`config.mk`:
```
export PLATFORM = asap7
export DESIGN_NAME = encoder_round_sched
export DESIGN_NICKNAME = d
export VERILOG_FILES = /design/src/rtl/encoder_pkg.sv /design/src/rtl/sched_watchdog.sv /design/src/rtl/encoder_round_sched.sv
export SDC_FILE = /design/constraint.sdc
export NUM_CORES = 1
export LEC_CHECK = 0
export ABC_AREA = 1
export BUFFER_PORTS_ARGS = -buffer_cell BUFx3_ASAP7_75t_R
export CORE_ASPECT_RATIO = 1.1
export CORE_MARGIN = 0.75
export CORE_UTILIZATION = 54
export CORNER = BC
export CTS_BUF_LIST = BUFx4_ASAP7_75t_R
export DETAILED_ROUTE_END_ITERATION = 6
export PLACE_DENSITY = 0.78
export SETUP_SLACK_MARGIN = 40.0
export SKIP_LAST_GASP = 1
export SYNTH_ARGS = -nofsm -noshare
export SYNTH_HDL_FRONTEND = slang
export SYNTH_SLANG_ARGS = --single-unit
```
`constraint.sdc`:
```
# times in ps, capacitances in fF
create_clock -name clk -period 160 [get_ports clk]
set_input_delay 8 -clock clk [delete_from_list [all_inputs] [get_ports clk]]
set_output_delay 8 -clock clk [all_outputs]
set_load 5 [all_outputs]
```
`src/rtl/encoder_pkg.sv`:
```
// rtl/encoder_pkg.sv - shared state encoding and default sizing for the encoder round scheduler
package encoder_pkg;

    localparam int N_ROUNDS_DEF = 24;
    localparam int N_STAGES_DEF = 4;
    localparam int TIMEOUT_DEF  = 256;

    localparam logic [2:0] S_IDLE   = 3'd0;
    localparam logic [2:0] S_ISSUE  = 3'd1;
    localparam logic [2:0] S_WAIT   = 3'd2;
    localparam logic [2:0] S_FINISH = 3'd3;
    localparam logic [2:0] S_ERR    = 3'd4;

endpackage

```
`src/rtl/sched_watchdog.sv`:
```
// rtl/sched_watchdog.sv - per-stage response watchdog for the encoder round scheduler
module sched_watchdog #(
    parameter int TIMEOUT = 256
) (
    input  logic clk,
    input  logic rst,
    input  logic clear,
    input  logic enable,
    output logic expired
);

    localparam int W = $clog2(TIMEOUT);

    logic [W-1:0] count;

    always_ff @(posedge clk or negedge rst) begin
        if (!rst) begin
            count <= '0;
        end else if (clear) begin
            count <= '0;
        end else if (enable) begin
            count <= count + 1'b1;
        end
    end

    // Fires on the cycle whose increment brings the count to TIMEOUT-1.
    assign expired = enable && (count == W'(TIMEOUT - 2));

endmodule

```
`src/rtl/encoder_round_sched.sv`:
```
// rtl/encoder_round_sched.sv - sequences N_ROUNDS x N_STAGES datapath stage launches per encode
module encoder_round_sched
    import encoder_pkg::*;
#(
    parameter int N_ROUNDS = N_ROUNDS_DEF,
    parameter int N_STAGES = N_STAGES_DEF,
    parameter int TIMEOUT  = TIMEOUT_DEF
) (
    input  logic       clk,
    input  logic       rst,
    input  logic       start,
    input  logic       abort,
    input  logic       stage_done,
    output logic       stage_start,
    output logic [1:0] stage_sel,
    output logic [4:0] round_idx,
    output logic       buf_sel,
    output logic       ready,
    output logic       busy,
    output logic       done,
    output logic       err
);

    logic [2:0] state;
    logic       wd_clear;
    logic       wd_enable;
    logic       wd_expired;
    logic       last_stage;
    logic       last_round;

    assign last_stage = (stage_sel == 2'(N_STAGES - 1));
    assign last_round = (round_idx == 5'(N_ROUNDS - 1));

    assign wd_clear  = (state != S_WAIT);
    assign wd_enable = (state == S_WAIT) && !stage_done && !abort;

    sched_watchdog #(
        .TIMEOUT (TIMEOUT)
    ) u_watchdog (
        .clk     (clk),
        .rst     (rst),
        .clear   (wd_clear),
        .enable  (wd_enable),
        .expired (wd_expired)
    );

    always_ff @(posedge clk or negedge rst) begin
        if (!rst) begin
            state     <= S_IDLE;
            stage_sel <= '0;
            round_idx <= '0;
            buf_sel   <= 1'b0;
        end else begin
            case (state)
                S_IDLE: begin
                    if (start) begin
                        stage_sel <= '0;
                        round_idx <= '0;
                        buf_sel   <= 1'b0;
                        state     <= S_ISSUE;
                    end
                end
                S_ISSUE: begin
                    state <= abort ? S_IDLE : S_WAIT;
                end
                S_WAIT: begin
                    // Abort beats a completing stage, which in turn beats the watchdog.
                    if (abort) begin
                        state <= S_IDLE;
                    end else if (stage_done) begin
                        buf_sel <= ~buf_sel;
                        if (!last_stage) begin
                            stage_sel <= stage_sel + 2'd1;
                            state     <= S_ISSUE;
                        end else if (!last_round) begin
                            stage_sel <= '0;
                            round_idx <= round_idx + 5'd1;
                            state     <= S_ISSUE;
                        end else begin
                            state <= S_FINISH;
                        end
                    end else if (wd_expired) begin
                        state <= S_ERR;
                    end
                end
                S_FINISH: begin
                    state <= S_IDLE;
                end
                S_ERR: begin
                    if (start) begin
                        state <= S_IDLE;
                    end
                end
                default: begin
                    state <= S_IDLE;
                end
            endcase
        end
    end

    assign stage_start = (state == S_ISSUE);
    assign ready       = (state == S_IDLE);
    assign busy        = (state == S_ISSUE) || (state == S_WAIT) || (state == S_FINISH);
    assign done        = (state == S_FINISH);
    assign err         = (state == S_ERR);

endmodule

```
* Yosys cells after proc, flatten, opt, wreduce, memory -nomap -nowiden
Index checks and enable logic that the tools add are counted.
Storage, ports and cells: register bits after elaboration 19, input bits 5, output and inout bits 13, word-level logic and storage cells 66
Cells by class: add/subtract/negate cells 3, equal/unequal tests 16, mux-type cells 27, bitwise gates (word level) 1, reductions and logical operators 14
Operators with widths (number):
- 2-to-1 mux 5 bit | 5
- 2-to-1 mux 2 bit | 8
- 2-to-1 mux 8 bit | 2
- 2-to-1 mux 3 bit | 5
- != test 2 bit, second input constant | 6
- case mux 3 bit (4 select lines) | 1
- case mux 5 bit (2 select lines) | 1
- adder 8 x 1 -> 8 bit, second input constant | 1
- == test 8 bit, second input constant | 1
- == test 3 x 2 -> 1 bit, second input constant | 2
- AND reduction 6 bit | 1
- adder 5 x 1 -> 5 bit, second input constant | 1
- == test 5 bit, second input constant | 1
- AND reduction 5 bit | 1
- != test 4 x 3 -> 1 bit, second input constant | 1
- case mux 2 bit (2 select lines) | 1
- AND reduction 4 bit | 1
- nonzero test 2 bit | 2
- == test 3 x 1 -> 1 bit, second input constant | 1
- == test 3 bit, second input constant | 1
- logical AND 1 bit | 3
- logical NOT 3 bit | 1
- 2-to-1 mux 1 bit | 3
- != test 3 x 2 -> 1 bit, second input constant | 1
- 8 further kinds | 10

* Logic depth before layout (Yosys ltp)
Gate-level depths: netlist (run 1).
depth after elaboration 8, depth in mapped cells 7, mapped depth without buffers 7

* Cells and area by module
From an unflattened synthesis (run 1), not the netlist that was laid out.
Second synthesis, totals: cell total of the unflattened synthesis 153, area, all modules 20.383 sq um
Modules (own cells, without submodules):
- encoder_round_sched | times used 1, cells an instance 106, area each 13.472 sq um, seq. area each 4.170 sq um
- sched_watchdog | times used 1, cells an instance 47, area each 6.911 sq um, seq. area each 3.033 sq um

* Worst setup path before layout (run 1)
OpenSTA, ideal clock, no wires.
path kind register to register, from register round_idx[3], to register round_idx[2], setup time 15.0 ps, data arrival time 150.4 ps, data required time 145.0 ps, path slack -5.4 ps, cell stages (with the launch flop) 8, buffers on the path 0, period minus slack after synthesis 165.4 ps, path through DFFASRHQNx1 INVx3 NOR2x1 NAND2x1 AOI21x1 NOR2x2 NAND2x1 NAND2x1
Between the ends: word-level cells in the longest chain between the ends 3
RTL lines:
- start, declared | line encoder_round_sched.sv:16 | output logic [4:0] round_idx,
- start signal, assigned | line encoder_round_sched.sv:77 | round_idx <= round_idx + 5'd1;
- == test 5 bit | line encoder_round_sched.sv:32 | assign last_round = (round_idx == 5'(N_ROUNDS - 1));
- != test 2 bit (no line)
- AND reduction 6 bit (no line)
Every way passes these cells. A chain may end at the register's enable or synchronous reset.

* Final worst setup path (run 1)
from register state[1], to output busy
Between the ends: word-level cells in the longest chain between the ends 3, elaborated cells on any way between the ends 5, those cells by class eq/ne (3); reduce/logical (2)
RTL lines:
- start, declared | line encoder_round_sched.sv:24 | logic [2:0] state;
- start signal, assigned | line encoder_round_sched.sv:64 | state <= abort ? S_IDLE : S_WAIT;
- == test 3 x 1 -> 1 bit or == test 3 x 2 -> 1 bit (tied branches) | line encoder_round_sched.sv:103 | assign busy = (state == S_ISSUE) || (state == S_WAIT) || (state == S_FINISH);
- logical OR 1 bit | line encoder_round_sched.sv:103
- logical OR 1 bit * | line encoder_round_sched.sv:103
- end, declared | line encoder_round_sched.sv:19 | output logic busy,
Mark *: on every way between the ends. The rest lies on a longest branch, timed or not.

==> results of run 1 <==
-- how the worst max path moves through the flow --
stage / start / to / slack, ps / cells past startpoint
final: state[1] / busy / -5 / 5
after global routing: state[1] / ready / -11 / 5
after CTS: state[1] / busy / -6 / 5
after detailed placement: state[1] / state[1] / -4 / 7
after global placement: state[1] / state[1] / -0.01 / 7
after floorplan: state[1] / round_idx[2] / -2 / 7
-- cells in the mapped netlist, types with 2 or more instances --
library cell / count
NAND2x2: 2
AO21x1: 6
AND4x1: 3
AND2x2: 5
AND3x1: 9
DFFASRHQNx1: 19
OR2x2: 2
NOR2x1: 16
OAI21x1: 13
INVx1: 20
AOI21x1: 6
NOR3x1: 2
INVx3: 2
NAND2x1: 19
INVx2: 2
NAND3x1: 2
NOR2x2: 4
-- report_power, final --
group          switching [mW]  total, mW  internal [mW]
clock                  0.0593      0.106         0.0472
sequential             0.0143      0.146          0.132
combinational           0.237      0.468          0.231
-- cell type report --
| class | count | area [µm²] |
|---|---|---|
| clock inverters | 1 | 0.05832 |
| tie cells | 19 | 0.8311 |
| fillers | 135 | 4.520 |
| clock buffers | 3 | 0.3062 |
| flip-flops and latches | 19 | 7.203 |
| well taps | 44 | 1.283 |
| inverters | 24 | 1.327 |
| repair buffers | 68 | 6.969 |
| multi-input cells | 96 | 10.86 |
-- worst min-delay path, delay by kind of cell --
family	cells	cell delay, ps
simple gates	1	6
compound gates	1	9
buf+inv	3	32
-- timing repair --
item	in CTS	in global routing
endpoints found under the hold margin	22	0
setup endpoints to repair	32	32
setup buffers	21	7
resized for setup	43	5
gates cloned	0	0
pin swaps	19	13
hold buffers	6	0
-- sequential cells by signal, summed over array words and instances, names as in the netlist --
register and count:
buf_sel 1, round_idx 5, state 3, stage_sel 2, u_watchdog.count 8
-- cells by family (layout without fill, tap and decap cells) --
| group | Yosys count | after routing | synth area share [%] |
|---|---|---|---|
| AOI/OAI and AO/OA | 28 | 28 | 16.55 |
| DFF | 19 | 19 | 38.03 |
| buffers and inverters | 26 | 96 | 8.160 |
| other | 1 | 19 | 0.2309 |
| and+or+nand+nor | 66 | 66 | 35.33 |
| xor gates and xnor gates | 2 | 2 | 1.694 |
-- per-stage QoR --
step           worst slack [ps]  hold WS, ps
3_5_place_dp             -3.559        11.09
4_1_cts                  -6.383        3.972
3_3_place_gp           -0.01282        11.33
2_1_floorplan            -2.055       -8.904
5_1_grt                  -10.64        3.785
6_report                 -5.437        3.859
-- per-layer routing --
metal | part of all wire [%] | global-route usage (%) | routed length [µm] | up-vias
M1 | - | - | - | 607
M2 | 37 | 21.61 | 153 | 861
M3 | 55 | 20.82 | 230 | 70
M4 | 6.7 | 2.003 | 28 | 10
M5 | 1.7 | 1.975 | 7 | 0
M6 | 0 | 0 | 0 | 0
M7 | 0 | 0 | 0 | -
==> results.sh, run 1 <==
export IMPL_min_path_cells=5
export IMPL_overflow=0
export IMPL_final_cell_mix="43 x BUFx3, 19 x DFFASRHQNx1, 19 x TIEHIx1, 19 x BUFx6f, 14 x INVx1"
export IMPL_slew_viol_final=0
export IMPL_syn_area_um2=18.94
export IMPL_final_cells=274
export IMPL_hold_class="input pin to flip-flop"
export IMPL_cts_root_buf="BUFx4"
export IMPL_drtIter0Drc=24
export IMPL_synth_top_cell_by_area="DFFASRHQNx1"
export IMPL_cts_clk_slew_worst_paths_ps=17
export IMPL_worstMarginPinSlew_ps=63.43
export IMPL_cts_made_buffers=3
export IMPL_nets=236
export IMPL_hold_path_startpoint="abort"
export IMPL_grt_usage_pct=9.607
export IMPL_setup_viol=7
export IMPL_r2r_end="round_idx[3]"
export IMPL_critPathBufInv=3
export IMPL_core_area_um2=33.36
export IMPL_clock_latency_ps=39
export IMPL_status="complete, but fails checks"
export IMPL_skew_ps=1.396
export IMPL_violations="setup timing"
export IMPL_gp_congestion=0.5123
export IMPL_relSlewSlack_pct=80.18
export IMPL_utilization_pct=86.45
export IMPL_syn_instance_count=142
export IMPL_drtAntennaViolNets=0
export IMPL_die_w_um=7.146
export IMPL_rows=22
export IMPL_synthTopCellsByArea="DFFASRHQNx1 38%, NAND2x1 8.8%, OAI21x1 8.0%"
export IMPL_path_max_fanout=3
export IMPL_drive_gt1_share_pct=47.83
export IMPL_place_area_um2=23.95
export IMPL_tritoncts="built"
export IMPL_diodes=0
export IMPL_portBuffers=17
export IMPL_first_pass_iters=2
export IMPL_ir_drop_uv=19350
export IMPL_cap_viol_max_count=0
export IMPL_worst_slack_ps=-5.437
export IMPL_crit_slowest_cell="DFFASRHQNx1"
export IMPL_r2r_start="round_idx[0]"
export IMPL_seq_area_frac_synth_pct=38.03
export IMPL_start_util_pct=56.77
export IMPL_cp_required_ps=152
export IMPL_final_common_cell="BUFx3"
export IMPL_worstHoldEndpoint="state[1]"
export IMPL_r2r_cells=7
export IMPL_viasPerCell=5.650
export IMPL_endpoint_kind="output port"
export IMPL_fp_dieH_um=7.711
export IMPL_cts_sinks=19
export IMPL_startpoint_type="flip-flop"
export IMPL_pwr_density_cell_mw_per_mm2=24990
export IMPL_tns_ps=-16.33
export IMPL_wl_um=419
export IMPL_h_tree_depth=1
export IMPL_rsz0062_at_grt="true"
export IMPL_post_synth_num_cell_types=27
export IMPL_critPathKind="flip-flop to output port"
export IMPL_dp_hpwl_um=277.9
export IMPL_ios=18
export IMPL_synth_top_area_share_pct=38.03
export IMPL_grt_max_degree=20
export IMPL_worstPathCellList="BUFx3 -> AND2x4 -> BUFx6f -> NOR2x2 -> BUFx6f"
export IMPL_cpPeakStageDelay_ps=48
export IMPL_finalHoldViolCount=0
export IMPL_ys_flop_type="DFFASRHQNx1"
export IMPL_power_total_uw=720.7
export IMPL_syn2layout_area_growth_pct=52.27
export IMPL_grt_pass1_wl_um=662
export IMPL_yosys_warnings=1
export IMPL_clockBufferDepth=2
export IMPL_grt_pass1_vias=1473
export IMPL_cp_arrival_ps=157
export IMPL_postSynth_asyncResetShare_pct=100.0
export IMPL_wire_per_inst_um=1.529
export IMPL_ys_ff_latch=19
export IMPL_avgSynthCellArea_um2=0.1334
export IMPL_die_area_um2=55.10
export IMPL_cpMostUsedCell="BUFx6f"
export IMPL_rrSetupSlack_ps=-1
export IMPL_p_leak_nw=19.42
export IMPL_min_period_ps=165.4
export IMPL_drc=0
export IMPL_crit_family="flip-flops"
export IMPL_max_freq_mhz=6045
export IMPL_vias=1548
export IMPL_min_period_over_period_pct=103.4
export IMPL_place_inst=236
export IMPL_final_area_um2=28.84
No activity file was read; power rests on OpenSTA's default activity.
==> inputs of run 2 (changes only) <==
--- a/config.mk
+++ b/config.mk
@@ -7,13 +7,15 @@
 export LEC_CHECK = 0
 export ABC_AREA = 1
 export BUFFER_PORTS_ARGS = -buffer_cell BUFx3_ASAP7_75t_R
+export CELL_PAD_IN_SITES_DETAIL_PLACEMENT = 1
+export CELL_PAD_IN_SITES_GLOBAL_PLACEMENT = 2
 export CORE_ASPECT_RATIO = 1.1
 export CORE_MARGIN = 0.75
-export CORE_UTILIZATION = 54
+export CORE_UTILIZATION = 36
 export CORNER = BC
 export CTS_BUF_LIST = BUFx4_ASAP7_75t_R
 export DETAILED_ROUTE_END_ITERATION = 6
-export PLACE_DENSITY = 0.78
+export PLACE_DENSITY = 0.79
 export SETUP_SLACK_MARGIN = 40.0
 export SKIP_LAST_GASP = 1
 export SYNTH_ARGS = -nofsm -noshare
==> run 2 against run 1 <==
Effect of this change: cell count increased by 3.3%; setup slack got worse by 1.7 ps; critical endpoint is now stage_start; fmax decreased by 1.0%; critical path depth decreased by 2; non-clock buffer count decreased by 2; combinational power decreased by 5.3%; first-iteration DRC count unchanged; count of clock-buffer cells in the layout unchanged; die area increased by 39%; highest routed layer unchanged; largest cell class unchanged; final area increased by 0.81%; the run still ends with setup timing unresolved; critical path type unchanged; power decreased by 2.6%.
==> results.sh, run 2 (synthesis gave the netlist of run 1 again) <==
export IMPL_grt_usage_pct=7.664
export IMPL_core_area_um2=49.99
export IMPL_ir_drop_uv=5943
export IMPL_final_common_cell="BUFx3"
export IMPL_violations="setup timing"
export IMPL_min_period_over_period_pct=104.4
export IMPL_clockBufferDepth=2
export IMPL_regMostFlops="u_watchdog.count"
export IMPL_finalHoldViolCount=0
export IMPL_rsz0062_at_grt="true"
export IMPL_wl_um=438
export IMPL_start_util_pct=37.88
export IMPL_relSlewSlack_pct=79.71
export IMPL_overflow=0
export IMPL_utilization_pct=58.15
export IMPL_clock_latency_ps=39
export IMPL_hold_ws_ps=1.969
export IMPL_grt_busiest_layer="M3"
export IMPL_worst_slack_ps=-7.115
export IMPL_die_w_um=8.415
export IMPL_final_cells=283
export IMPL_use_m3_pct=16.72
export IMPL_drive_gt1_share_pct=47.60
export IMPL_cts_root_buf="BUFx4"
export IMPL_fp_dieH_um=9.107
export IMPL_gp_congestion=0.5230
export IMPL_rows=27
export IMPL_drc=0
export IMPL_pwr_density_cell_mw_per_mm2=24130
export IMPL_m4_usage_pct=1.608
export IMPL_worstPathCellList="INVx1 -> AND3x1 -> BUFx3"
export IMPL_drtIter0Drc=24
export IMPL_grt_util_m2_pct=16.68
export IMPL_status="complete, but fails checks"
export IMPL_vias=1502
export IMPL_p_leak_nw=19.39
export IMPL_place_inst=245
export IMPL_fillers=372
export IMPL_crit_family="flip-flops"
export IMPL_critPathKind="flip-flop to output port"
export IMPL_syn2layout_area_growth_pct=53.51
export IMPL_cts_made_buffers=3
export IMPL_viasPerCell=5.307
export IMPL_portBuffers=17
export IMPL_cpPeakStageDelay_ps=60
export IMPL_final_cell_mix="42 x BUFx3, 19 x DFFASRHQNx1, 19 x TIEHIx1"
export IMPL_wire_per_inst_um=1.548
export IMPL_multiInputGateArea_um2=11.02
export IMPL_dp_hpwl_um=295.6
export IMPL_path_max_fanout=5
export IMPL_nets=235
export IMPL_setup_viol=14
export IMPL_skew_ps=1.783
export IMPL_grt_pass1_wl_um=711
export IMPL_grt_pass1_vias=1519
export IMPL_top_regs="u_watchdog.count x8, round_idx x5, state x3"
export IMPL_min_period_ps=167.1
export IMPL_cts_clk_slew_worst_paths_ps=17
export IMPL_grt_max_degree=20
export IMPL_drtAntennaViolNets=0
export IMPL_tritoncts="built"
export IMPL_cp_arrival_ps=159
export IMPL_crit_slowest_cell="DFFASRHQNx1"
export IMPL_hold_class="input pin to flip-flop"
export IMPL_cap_viol_max_count=0
export IMPL_critPathBufInv=2
export IMPL_max_freq_mhz=5984
export IMPL_cp_required_ps=152
export IMPL_register_area_um2=7.203
export IMPL_first_pass_iters=2
export IMPL_die_area_um2=76.64
export IMPL_pre_cts_ws_ps=-2.246
export IMPL_slew_viol_final=0
export IMPL_worstMarginPinSlew_ps=64.93
export IMPL_diodes=0
export IMPL_endpoint_kind="output port"
export IMPL_largest_register_ffs=8
export IMPL_power_total_uw=701.6
export IMPL_h_tree_depth=1
export IMPL_ios=18
export IMPL_cts_sinks=19
export IMPL_startpoint_type="flip-flop"
run 2: repair_timing:
| action | CTS | global route |
|---|---|---|
| cloned | 1 | 0 |
| gates resized for setup | 38 | 13 |
| hold buffers | 6 | 0 |
| pin swaps | 23 | 10 |
| setup endpoints to repair | 32 | 32 |
| hold endpoints to repair | 22 | 0 |
| setup buffers | 17 | 10 |
run 2: tightest hold or removal path: cells and delay by family:
family                 cells  cell delay (ps)
AO/OA/AOI/OAI              1               12
buffers and inverters      3               32
run 2: final timing paths:
check | start | to | slack, ps | cells after the start
worst max-delay path | state[0] | stage_start | -7 | 3
worst min-delay path | start | state[0] | 2 | 4
worst max register to register | state[0] | round_idx[2] | -6 | 6
worst min register to register | u_watchdog.count[4] | u_watchdog.count[4] | 45 | 1
max in group asynchronous | rst | u_watchdog.count[6] | 137 | 4
min in group asynchronous | rst | round_idx[3] | 8 | 4
run 2: area by class of cell:
| cell class | instances | share of cell area (%) |
|---|---|---|
| well taps | 54 | 5.416 |
| tie cells | 19 | 2.859 |
| clock inverters | 1 | 0.2006 |
| inverters | 24 | 4.614 |
| repair buffers | 66 | 23.17 |
| multi-input cells | 97 | 37.91 |
| flip-flops and latches | 19 | 24.77 |
| clock buffers | 3 | 1.053 |
run 2: per-layer routing:
metal	vias to the layer above	wire (µm)
M1	605	-
M7	-	0
M6	0	0
M2	836	172
M5	0	8
M4	12	23
M3	49	233
run 2: stage by stage:
| stage | cell area [µm²] | setup TNS [ps] |
|---|---|---|
| after floorplan | 19.93 | -4.110 |
| after global placement | 24.04 | 0 |
| after detailed placement | 24.04 | -10.27 |
| after CTS | 27.64 | -35.74 |
| after global routing | 29.07 | -144.5 |
| final | 29.07 | -51.66 |
run 2: power breakdown:
part,internal (mW),switching (mW)
Combinational,0.211,0.232
Sequential,0.132,0.0179
Clock,0.0472,0.0613
